File: src/rtl/vga_pkg.sv
// vga_pkg: shared VGA geometry, the 12-bit colour type and the power-up grey-ramp palette
package vga_pkg;
    localparam int H_ACTIVE = 640;
    localparam int V_ACTIVE = 480;
    localparam int RGB_W    = 12;

    typedef struct packed {
        logic [3:0] r;
        logic [3:0] g;
        logic [3:0] b;
    } rgb12;

    function automatic rgb12 default_pal(input logic [3:0] i);
        return '{r: i, g: i, b: i};
    endfunction
endpackage

File: src/rtl/vga_delay_line.sv
// vga_delay_line: fixed-depth register pipeline that keeps control bits aligned with the pixel path
module vga_delay_line #(
    parameter int               WIDTH   = 4,
    parameter int               DEPTH   = 3,
    parameter logic [WIDTH-1:0] RST_VAL = '0
) (
    input  logic             clk,
    input  logic             rst_n,
    input  logic [WIDTH-1:0] d,
    output logic [WIDTH-1:0] q
);
    logic [WIDTH-1:0] pipe_q [DEPTH];
    logic [WIDTH-1:0] pipe_d [DEPTH];

    // Each stage takes the previous one; stage 0 takes the input
    always_comb begin
        pipe_d[0] = d;
        for (int i = 1; i < DEPTH; i++) pipe_d[i] = pipe_q[i-1];
    end

    // Shift every clock; reset flushes to the idle pattern
    always_ff @(posedge clk or negedge rst_n)
        if (!rst_n) begin
            for (int i = 0; i < DEPTH; i++) pipe_q[i] <= RST_VAL;
        end else begin
            pipe_q <= pipe_d;
        end

    assign q = pipe_q[DEPTH-1];
endmodule

File: src/rtl/vga_fb_scanout.sv
// vga_fb_scanout: fetches framebuffer indices, maps them through a frame-synchronous palette, drives RGB with aligned syncs
module vga_fb_scanout
    import vga_pkg::*;
#(
    parameter int FB_W     = 160,
    parameter int FB_H     = 120,
    parameter int SCALE_SH = 2,
    parameter int RAM_LAT  = 2,
    parameter int IDX_W    = 4
) (
    input  logic             clk,
    input  logic             rst_n,
    input  logic [9:0]       x,
    input  logic [9:0]       y,
    input  logic             valid,
    input  logic             hsync,
    input  logic             vsync,
    input  logic             newframe,
    output logic [14:0]      ram_addr,
    input  logic [IDX_W-1:0] ram_rdata,
    input  logic             pal_wr_valid,
    output logic             pal_wr_ready,
    input  logic [IDX_W-1:0] pal_wr_idx,
    input  logic [RGB_W-1:0] pal_wr_rgb,
    output logic [RGB_W-1:0] rgb,
    output logic             hsync_o,
    output logic             vsync_o,
    output logic             vblank,
    output logic [15:0]      frame_cnt
);
    localparam int PAL_N = 1 << IDX_W;

    logic [1:0]  rst_sync_q, rst_sync_d;
    logic        rst_int_n;
    logic        vis, commit, wr_fire;
    logic [14:0] row, col, ram_addr_q, ram_addr_d;
    logic [3:0]  dl_q;
    rgb12        rgb_q, rgb_d;
    logic        hsync_q, hsync_d, vsync_q, vsync_d, vblank_q, vblank_d, dirty_q, dirty_d;
    logic [15:0] frame_cnt_q, frame_cnt_d;
    rgb12        active_q [PAL_N];
    rgb12        active_d [PAL_N];
    rgb12        shadow_q [PAL_N];
    rgb12        shadow_d [PAL_N];

    // Reset synchroniser shifts in ones: asserts at once, releases two clocks after rst_n rises
    always_comb rst_sync_d = {rst_sync_q[0], 1'b1};

    // Synchroniser flops, cleared directly by the external reset
    always_ff @(posedge clk or negedge rst_n)
        if (!rst_n) rst_sync_q <= '0;
        else        rst_sync_q <= rst_sync_d;

    assign rst_int_n = rst_sync_q[1];

    // Address stage: scale to framebuffer coords; row*160 is (row<<7)+(row<<5), so FB_W is fixed at 160
    always_comb begin
        vis        = valid && (x < 10'(FB_W << SCALE_SH)) && (y < 10'(FB_H << SCALE_SH));
        row        = 15'(y >> SCALE_SH);
        col        = 15'(x >> SCALE_SH);
        ram_addr_d = vis ? (row << 7) + (row << 5) + col : ram_addr_q;
    end

    vga_delay_line #(
        .WIDTH  (4),
        .DEPTH  (RAM_LAT + 1),
        .RST_VAL(4'b0110)
    ) u_dly (
        .clk  (clk),
        .rst_n(rst_int_n),
        .d    ({vis, hsync, vsync, y >= 10'(V_ACTIVE)}),
        .q    (dl_q)
    );

    // Output stage: palette lookup, forced black whenever the aligned pixel is not visible
    always_comb begin
        rgb_d    = dl_q[3] ? active_q[ram_rdata] : '0;
        hsync_d  = dl_q[2];
        vsync_d  = dl_q[1];
        vblank_d = dl_q[0];
    end

    // Palette writes land in the shadow copy; a frame start with pending writes copies it to active
    always_comb begin
        commit       = newframe && dirty_q;
        pal_wr_ready = rst_int_n && !commit;
        wr_fire      = pal_wr_valid && pal_wr_ready;
        shadow_d     = shadow_q;
        if (wr_fire) shadow_d[pal_wr_idx] = pal_wr_rgb;
        active_d     = active_q;
        if (commit) active_d = shadow_q;
        dirty_d      = wr_fire || (dirty_q && !commit);
        frame_cnt_d  = frame_cnt_q + 16'(newframe);
    end

    // All pipeline and palette state, reset from the synchronised reset
    always_ff @(posedge clk or negedge rst_int_n)
        if (!rst_int_n) begin
            ram_addr_q  <= '0;
            rgb_q       <= '0;
            hsync_q     <= 1'b1;
            vsync_q     <= 1'b1;
            vblank_q    <= 1'b0;
            dirty_q     <= 1'b0;
            frame_cnt_q <= '0;
            for (int i = 0; i < PAL_N; i++) begin
                active_q[i] <= default_pal(4'(i));
                shadow_q[i] <= default_pal(4'(i));
            end
        end else begin
            ram_addr_q  <= ram_addr_d;
            rgb_q       <= rgb_d;
            hsync_q     <= hsync_d;
            vsync_q     <= vsync_d;
            vblank_q    <= vblank_d;
            dirty_q     <= dirty_d;
            frame_cnt_q <= frame_cnt_d;
            active_q    <= active_d;
            shadow_q    <= shadow_d;
        end

    assign ram_addr  = ram_addr_q;
    assign rgb       = rgb_q;
    assign hsync_o   = hsync_q;
    assign vsync_o   = vsync_q;
    assign vblank    = vblank_q;
    assign frame_cnt = frame_cnt_q;
endmodule

File: config.mk
export PLATFORM = ihp-sg13g2
export DESIGN_NAME = vga_fb_scanout
export DESIGN_NICKNAME = d
export VERILOG_FILES = /design/src/rtl/vga_pkg.sv /design/src/rtl/vga_delay_line.sv /design/src/rtl/vga_fb_scanout.sv
export SDC_FILE = /design/constraint.sdc
export NUM_CORES = 1
export LEC_CHECK = 0
export BUFFER_PORTS_ARGS = -buffer_cell sg13g2_buf_4
export CORE_MARGIN = 18
export CORE_UTILIZATION = 64
export DETAILED_ROUTE_END_ITERATION = 8
export HOLD_SLACK_MARGIN = 0.15
export PLACE_DENSITY = 0.87
export SKIP_CTS_REPAIR_TIMING = 1
export SYNTH_ARGS = -nofsm -noshare
export SYNTH_HDL_FRONTEND = slang
export SYNTH_SLANG_ARGS = --single-unit
File: constraint.sdc
create_clock -name clk -period 23.6 [get_ports clk]
set_input_delay 3.54 -clock clk [delete_from_list [all_inputs] [get_ports clk]]
set_output_delay 3.54 -clock clk [all_outputs]
set_load 0.1 [all_outputs]
# Word-level counts from Yosys, hierarchy flattened
# Cells that the tools add are included.
[word_totals] ff_bits=445 wordCells=136
[op_classes] addsub=3 order_cmp=6 mux=7 n_bitwise=2 n_reduce_logical=9
[op_table] operator="bitwise mux 192 bit" count=1
[op_table] operator="binary-select mux 12 bit (select 4 bit)" count=1
[op_table] operator="demux 12 bit (select 4 bit)" count=1
[op_table] operator="2-to-1 mux 12 bit" count=4
[op_table] operator="adder 16 x 1 -> 16 bit" count=1
[op_table] operator="adder 15 x 13 -> 15 bit" count=1
[op_table] operator="adder 15 x 8 -> 15 bit" count=1
[op_table] operator=">= comparator 10 x 9 -> 1 bit, second input constant" count=1
[op_table] operator=">= comparator 5 bit, second input constant" count=2
[op_table] operator="< comparator 10 bit, second input constant" count=1
[op_table] operator="< comparator 10 x 9 -> 1 bit, second input constant" count=1
[op_table] operator="inverter 4 -> 5 bit" count=2
[op_table] operator="logical AND 1 bit" count=7
[op_table] operator="< comparator 5 x 1 -> 1 bit, second input constant" count=1
[op_table] operator="zero test 1 bit" count=1
[op_table] operator="logical OR 1 bit" count=1

# Longest topological paths before layout
# Gate-level depths: netlist of the first run.
[depth] depth_word=6 mapped_depth=11 depth_no_buf=7

# Hierarchy
# From an unflattened synthesis of the first run, not the netlist that was laid out.
[hier_totals] hier_cells=1457 area_unflattened_um2=34582.4
[by_module_without_submodules] module="vga_fb_scanout" instances=1 cells_per_inst=1441 area_each_um2=33965.5 seq_area_each_um2=21212.2
[by_module_without_submodules] module="vga_delay_line" instances=1 cells_per_inst=16 area_each_um2=616.9 seq_area_each_um2=587.9

# Worst setup path before layout of the first run
# Ideal clock, no wire load.
[synth_path] path_type="reg2out" from="reg rst_sync_q[1]" to="out pal_wr_ready" arrival_ns=7.812 required_ns=20.060 path_slack_ns=12.248 path_stages_with_launch=2 cell_sequence="dfrbpq_1 > nor2b_1"
[synth_between] elab_chain_len=1
[synth_lines] element="start: declaration" line_no="vga_fb_scanout.sv:33" source="logic [1:0] rst_sync_q, rst_sync_d;"
[synth_lines] element="start signal: assignment" line_no="vga_fb_scanout.sv:52" source="else rst_sync_q <= rst_sync_d;"
[synth_lines] element="logical AND 1 bit" line_no="vga_fb_scanout.sv:86" source="pal_wr_ready = rst_int_n && !commit;"
[synth_lines] element="end: declaration" line_no="vga_fb_scanout.sv:22" source="output logic pal_wr_ready,"
# Every way passes these cells.

# Worst setup path after layout of the first run
[layout_path] from="in newframe" to="out pal_wr_ready"
[layout_between] elab_chain_len=3
[layout_lines] element="start: declaration" line_no="vga_fb_scanout.sv:18" source="input logic newframe,"
[layout_lines] element="logical AND 1 bit" line_no="vga_fb_scanout.sv:85" source="commit = newframe && dirty_q;"
[layout_lines] element="zero test 1 bit" line_no="vga_fb_scanout.sv:86"
[layout_lines] element="logical AND 1 bit" line_no="vga_fb_scanout.sv:86"
# Every way passes these cells.

==> results.md, run 1 <==
- Result of the run: finished clean
- Cell Count, Final, Fillers Out: 1597
- Row count: 61
- CTS H-tree lvls: 3
- Cell-internal power: 1.76 mW
- Final setup violation count: 0
- Transition time at the pin with the least slew margin: 0.499 ns
- Comb power frac: 0.119
- Maximum vdd drop: 0.744 mV
- Number of max-fanout violations in the final report: 0
- Worst slack at placement: 15.95 ns
- Seq cells post-synth: 445
- Max-slew violation total from the final report: 0
- Total number of vias: 11200
- Area of all sequential standard cells: 21800 sq um
- Data arrival, critical path: 4.10 ns
- Final period utilization: 0.324
- Tapcells: 0
- Slowest stage cell, crit path: sg13g2_buf_4
- Inserted Diodes: 0
- CP max FO: 6
- Unrepaired setup endpoints after global routing: false
- Hold/Removal Path Class: reg -> reg
- Share of post-route cells with drive strength above 1: 0.102
- Crit path setup slack, layout: 15.96 ns
- Category of cells accounting for the largest share of critical-path delay: simple AND/OR/NAND/NOR gates
- DIE AREA: 71800 sq um
- Most common cell after layout, fill and taps aside: sg13g2_dfrbpq_1
- Clock insertion delay at the later pin of the skew report: 0.34 ns
- Total I/O pin count: 94
- Post-synth top area share: 0.633
- Number of antenna violations at the first check in global routing: 0
- Overall fraction of global-route tracks in use: 0.103
- Fmax: 0.131 GHz
- Yosys Warn Count: 1
- Maximum single-stage delay on the critical path: 0.20 ns
- Area of the placeable core: 53300 sq um
- MaxCap Viol Count: 0
- P per Cell Area: 55.4 nW/um^2
- Total length of routed wires: 57200 microns
- Post-detailed-route DRC marker count: 0
- Effective utilization at floorplan: 0.645
- Largest net degree at the start of global routing: 9
- Hold Fails Final Rpt: 0
- Net count, final: 1645
- Multi-input gate area in the final layout: 11200 sq um
- Cells taking the most area after synthesis: sg13g2_dfrbpq_1, sg13g2_mux2_1, sg13g2_mux4_1
- Switching pwr: 389 uW
- Cell occurring most often along the worst timing path: sg13g2_buf_4
- Library cell occupying the most area in the post-synthesis netlist: sg13g2_dfrbpq_1
- Total congestion overflow after global routing: 0
- Wire length per cell: 35.8 microns
- Synth Instances: 1370
- Syn nets: 1417
- Part of the power in registers: 0.613
- Clk buf depth: 3
- Inst Count DP: 1531
- Vias in the first global route: 11800
- Seq/Total Area, Yosys: 0.633
- Initial DRC count: 643
- Post-route minimum period: 7.64 ns
- Clock Tree Root: sg13g2_buf_8
- Mean cell area of the mapped netlist: 25.1 sq um
- FILL cells: 1920
- Critical path class: in -> out
- Mapped cell area: 34400 sq um
- Post-synthesis cell type count: 34
- Kind of launch point of the worst setup path: input port
- # clock sinks: 445
- Switching part of the total: 0.181
- Clock skew after layout: 0.0100 ns
- Setup TNS: 0 ns
- Required time worst endpoint: 20.06 ns
- TritonCTS clock tree: built
- Synthesis-to-layout area growth: 12.7%
- Floorplan die height: 268 microns
- LEAKAGE: 1250 nW
- Commonest cells after routing, fill and taps aside: sg13g2_dfrbpq_1, sg13g2_mux2_1, sg13g2_buf_1, sg13g2_nand2_1, sg13g2_o21ai_1
- Clk pin slew, worst setup/hold paths: 0.03 ns
- Horizontal die dimension: 268 microns
- Antenna-violating nets left: 0
- Post-detail-place hpwl: 40600 microns
- Number of buffers inserted by port buffering: 89
- Cell-by-cell trace of the critical path: buf_4 > and2_1 > nor2b_1 > buf_4
- Weighted congestion reported at the end of routability-driven placement: 0.518
- Worst slew margin: 0.801
- Crit path capture type: output pin
- Worst Path Buf+Inv: 2
- Total CTS buffers: 65
- First-pass GRT wire length: 88100 microns
- Clock share of power: 0.268
- Drt first pass iters: 5
- Drt via density: 7.04
==> final timing paths <==
kind                                                start                        end  slack, ns  cells past startpoint
worst min register to register  u_dly.pipe_d[0]$_DFF_PN0_       u_dly.q[0]$_DFF_PN0_       0.19                      0
worst min-delay path            u_dly.pipe_d[0]$_DFF_PN0_       u_dly.q[0]$_DFF_PN0_       0.19                      0
max in group asynchronous                           rst_n    rst_sync_q[0]$_DFF_PN0_      20.20                      1
min in group asynchronous         rst_sync_q[1]$_DFF_PN0_  shadow_q[178]$_DFFE_PN0P_       0.50                      0
worst max-delay path                             newframe               pal_wr_ready      15.96                      4
worst max register to register    rst_sync_q[1]$_DFF_PN0_    frame_cnt[12]$_DFF_PN0_      21.06                      9
==> Yosys cell counts (all sizes together) <==
| library cell | n |
|---|---|
| dfrbpq | 445 |
| mux2 | 296 |
| nand2 | 130 |
| buf | 109 |
| o21ai | 109 |
| inv | 76 |
| mux4 | 60 |
| xnor2 | 22 |
| and2 | 21 |
| nor2 | 17 |
| nor3 | 11 |
| nand2b | 10 |
| xor2 | 9 |
| a21oi | 8 |
| nand3 | 8 |
| nand4 | 8 |
| a221oi | 5 |
| nor2b | 5 |
| or2 | 4 |
| a22oi | 3 |
| and3 | 3 |
| nor4 | 3 |
| or3 | 3 |
| a21o | 2 |
| and4 | 1 |
| or4 | 1 |
| tiehi | 1 |
==> registers in the layout, indices dropped and copies added, names as in the netlist <==
signal and cells:
active_q 192, shadow_q 192, frame_cnt 16, ram_addr 15, rgb 12, u_dly.pipe_d 8, u_dly.q 4, rst_sync_q 2
dirty_q 1, hsync_o 1, vblank 1, vsync_o 1
==> layout make-up <==
class | instances | share of cell area
tie | 1 | 0.000187
sequential | 445 | 0.562
multi-input combinational | 739 | 0.288
clock buffer | 66 | 0.0716
timing repair buffer | 270 | 0.0672
inverter | 76 | 0.0107
==> stage by stage <==
step / hold WS, ns / utilization / power, mW / cell area [sq um]
final: 0.191 / 0.727 / 2.15 / 38800
after detailed placement: 0.184 / 0.675 / 1.57 / 36000
after floorplan: 0.184 / - / 1.53 / 34400
after global placement: 0.184 / 0.675 / 1.56 / 36000
after CTS: 0.188 / 0.727 / 2.15 / 38800
after global routing: 0.192 / 0.727 / 2.20 / 38800
==> worst register-to-register path: cells and delay by family, from the launching register on <==
family,cells,stage delay [ns]
flops,1,0.33
buf+inv,9,2.03
==> cells by family (layout without fill, tap and decap cells) <==
logic type | Yosys count | in the layout | share of synthesized area
AO/OA/AOI/OAI | 127 | 127 | 0.0346
XOR/XNOR | 31 | 31 | 0.0131
buffers and inverters | 185 | 412 | 0.0419
flip-flops | 445 | 445 | 0.633
multiplexers | 356 | 356 | 0.222
other | 1 | 1 | 0.000211
AND/OR/NAND/NOR | 225 | 225 | 0.0542
==> power groups by stage <==
stage	registers, mW	clock network [mW]	logic, mW
floorplan	1.38	0	0.150
global placement	1.32	0	0.242
detailed placement	1.32	0	0.252
CTS	1.32	0.577	0.256
global route	1.33	0.602	0.273
finish	1.32	0.576	0.256
==> per-layer routing <==
metal / up-vias / GRT usage / wire (microns)
Metal1: 5630 / - / -
Metal2: 5336 / 0.259 / 30400
Metal3: 266 / 0.162 / 25100
Metal4: 5 / 0.00156 / 1610
Metal5: - / 0 / 43
Note: power is estimated with default switching activity, not from simulation.
==> run 2: changes to the inputs <==
--- a/config.mk
+++ b/config.mk
@@ -7,10 +7,10 @@
 export LEC_CHECK = 0
 export BUFFER_PORTS_ARGS = -buffer_cell sg13g2_buf_4
 export CORE_MARGIN = 18
-export CORE_UTILIZATION = 64
+export CORE_UTILIZATION = 54
 export DETAILED_ROUTE_END_ITERATION = 8
 export HOLD_SLACK_MARGIN = 0.15
-export PLACE_DENSITY = 0.87
+export PLACE_DENSITY = 0.78
 export SKIP_CTS_REPAIR_TIMING = 1
 export SYNTH_ARGS = -nofsm -noshare
 export SYNTH_HDL_FRONTEND = slang
==> constraint.sdc (replaced) <==
create_clock -name clk -period 6.8 [get_ports clk]
set_input_delay 1.02 -clock clk [delete_from_list [all_inputs] [get_ports clk]]
set_output_delay 1.02 -clock clk [all_outputs]
set_load 0.1 [all_outputs]
==> run 2 against run 1 <==
  * Cell count increased by 0.31%
  * Hold slack got worse by 0.0024 ns
  * Core utilization shrank 11 points
  * Critical endpoint unchanged
  * Clock skew is 0.0041 ns lower
==> results.md, run 2 (synthesized netlist as in run 1, its figures left out) <==
- Total length of routed wires: 55900 microns (-2.2%)
- TritonCTS clock tree: built
- Number of antenna violations at the first check in global routing: 0 (unchanged)
- Worst slew margin: 0.816 (+0.0155)
- Weighted congestion reported at the end of routability-driven placement: 0.505 (-2.5%)
- Clock skew after layout: 0.00597 ns (-0.00406 ns)
- Maximum vdd drop: 3.22 mV (+330%)
- Clock insertion delay at the later pin of the skew report: 0.33 ns (about the same)
- First-pass GRT wire length: 86600 microns (-1.7%)
- Transition time at the pin with the least slew margin: 0.460 ns (-0.0388 ns)
- Data arrival, critical path: 1.90 ns (-2.20 ns)
- DIE AREA: 83200 sq um (+16%)
- Most heavily used metal layer in global routing: Metal2
- Detail Route Metal4 WL: 771 microns (-52%)
- LEAKAGE: 1830 nW (+46%)
- Total chip power: 7.44 mW (+250%)
- Total CTS buffers: 65 (unchanged)
- Total congestion overflow after global routing: 0 (unchanged)
- Tapcells: 0 (unchanged)
- Share of post-route cells with drive strength above 1: 0.102 (+0.000306)
- Required time worst endpoint: 5.78 ns (-14.28 ns)
- Row count: 66 (+8.2%)
- Result of the run: finished clean
- CTS H-tree lvls: 3 (unchanged)
- Clk buf depth: 3 (unchanged)
- Kind of launch point of the worst setup path: input port
- Area of the placeable core: 62900 sq um (+18%)
- Antenna-violating nets left: 0 (unchanged)
- Drt via density: 6.81 (-3.2%)
- Final hold slack: 0.189 ns (-0.00238 ns)
- Fmax: 0.342 GHz
- Crit path capture type: output pin
- Critical path class: in -> out
- MaxCap Viol Count: 0 (unchanged)
- Drt first pass iters: 4 (-1)
- Total I/O pin count: 94 (unchanged)
- Inserted Diodes: 0 (unchanged)
- Final setup violation count: 0 (unchanged)
- Metal2 capacity usage during global routing: 0.209 (-0.0506)
- Overall fraction of global-route tracks in use: 0.0869 (-0.0163)
- Post-route minimum period: 2.92 ns
- Hold Fails Final Rpt: 0 (unchanged)
- Horizontal die dimension: 288 microns (+7.7%)
- Largest net degree at the start of global routing: 9 (unchanged)
- Vias in the first global route: 11800 (-0.41%)
- CP max FO: 8 (+2)
- Number of max-fanout violations in the final report: 0 (unchanged)
- Final period utilization: 0.430
- Total number of vias: 10900 (-2.9%)
- Metal3 Usage GRT: 0.145 (-0.0171)
- GR Layer Usage Metal4: 0 (-0.00156)
- Post-detailed-route DRC marker count: 0 (unchanged)
- Initial DRC count: 566 (-12%)
- Effective utilization at floorplan: 0.547 (-0.0977)
- # clock sinks: 445 (unchanged)
- Unrepaired setup endpoints after global routing: false
- Clk pin slew, worst setup/hold paths: 0.03 ns (about the same)
- Setup TNS: 0 ns (unchanged)
- Wire length on Metal2: 29200 microns (-3.8%)
- FILL cells: 2737 (+43%)
- Net count, final: 1650 (+0.30%)
- Max-slew violation total from the final report: 0 (unchanged)
- Hold/Removal Path Class: reg -> reg
- Wire length on Metal3: 25900 microns (+3.0%)
- Number of buffers inserted by port buffering: 89 (unchanged)
- P per Cell Area: 192 nW/um^2 (+250%)
- Synthesis-to-layout area growth: 12.8% (about the same)
- Most common cell after layout, fill and taps aside: sg13g2_dfrbpq_1
- Commonest cells after routing, fill and taps aside: sg13g2_dfrbpq_1, sg13g2_mux2_1, sg13g2_buf_1, sg13g2_nand2_1, sg13g2_o21ai_1
- Wire length per cell: 34.9 microns (-2.5%)
- Floorplan die height: 288 microns (+7.7%)
- Clock Tree Root: sg13g2_buf_8
- Post-detail-place hpwl: 40500 microns (-0.25%)
## run 2: cell count changes in the layout (fill, tap and decap cells not counted)
cell / previous run / this run
sg13g2_dfrbpq_2: 0 / 1
sg13g2_buf_1: 181 / 186
sg13g2_dfrbpq_1: 445 / 444
## run 2: final timing paths
check	to	from	cells after the start	slack, ns
setup / recovery	pal_wr_ready	newframe	5	3.88
hold / removal	vblank$_DFF_PN0_	u_dly.q[0]$_DFF_PN0_	0	0.19
setup reg to reg	shadow_q[106]$_DFFE_PN1P_	rst_sync_q[1]$_DFF_PN0_	8	4.74
hold reg to reg	vblank$_DFF_PN0_	u_dly.q[0]$_DFF_PN0_	0	0.19
max in group asynchronous	active_q[147]$_DFFE_PN0P_	rst_sync_q[1]$_DFF_PN0_	7	4.84
min in group asynchronous	active_q[126]$_DFFE_PN1P_	rst_sync_q[1]$_DFF_PN0_	0	0.41
## run 2: power breakdown
| group | switching [mW] | internal [mW] |
|---|---|---|
| combinational | 0.419 | 0.457 |
| clock | 0.709 | 1.30 |
| sequential | 0.213 | 4.35 |
## run 2: layout make-up
type	instances	area (sq um)	area share
inverter	76	415	0.0107
tie	1	7.26	0.000187
clock buffer	66	2780	0.0715
timing repair buffer	275	2640	0.0681
sequential	445	21800	0.562
multi-input combinational	739	11200	0.288
## run 2: per-layer routing
metal   up-vias  part of all wire
Metal4        2             0.014
Metal1     5635                 -
Metal2     5156              0.52
Metal5        -          0.000089
Metal3      121              0.46
## run 2: critical path: stages
cell	delay, ns
sg13g2_buf_4	0.08
sg13g2_and2_1	0.22
sg13g2_buf_1	0.29
sg13g2_nor2b_1	0.12
sg13g2_buf_4	0.16
## run 2: stage by stage
stage	cells	area (sq um)	utilization	worst slack [ns]
3_5_place_dp	1536	36000	0.573	3.88
5_1_grt	1602	38800	0.617	3.82
6_report	1602	38800	0.617	3.88
4_1_cts	1602	38800	0.617	3.87
2_1_floorplan	1370	34400	-	1.40
3_3_place_gp	1536	36000	0.573	3.89
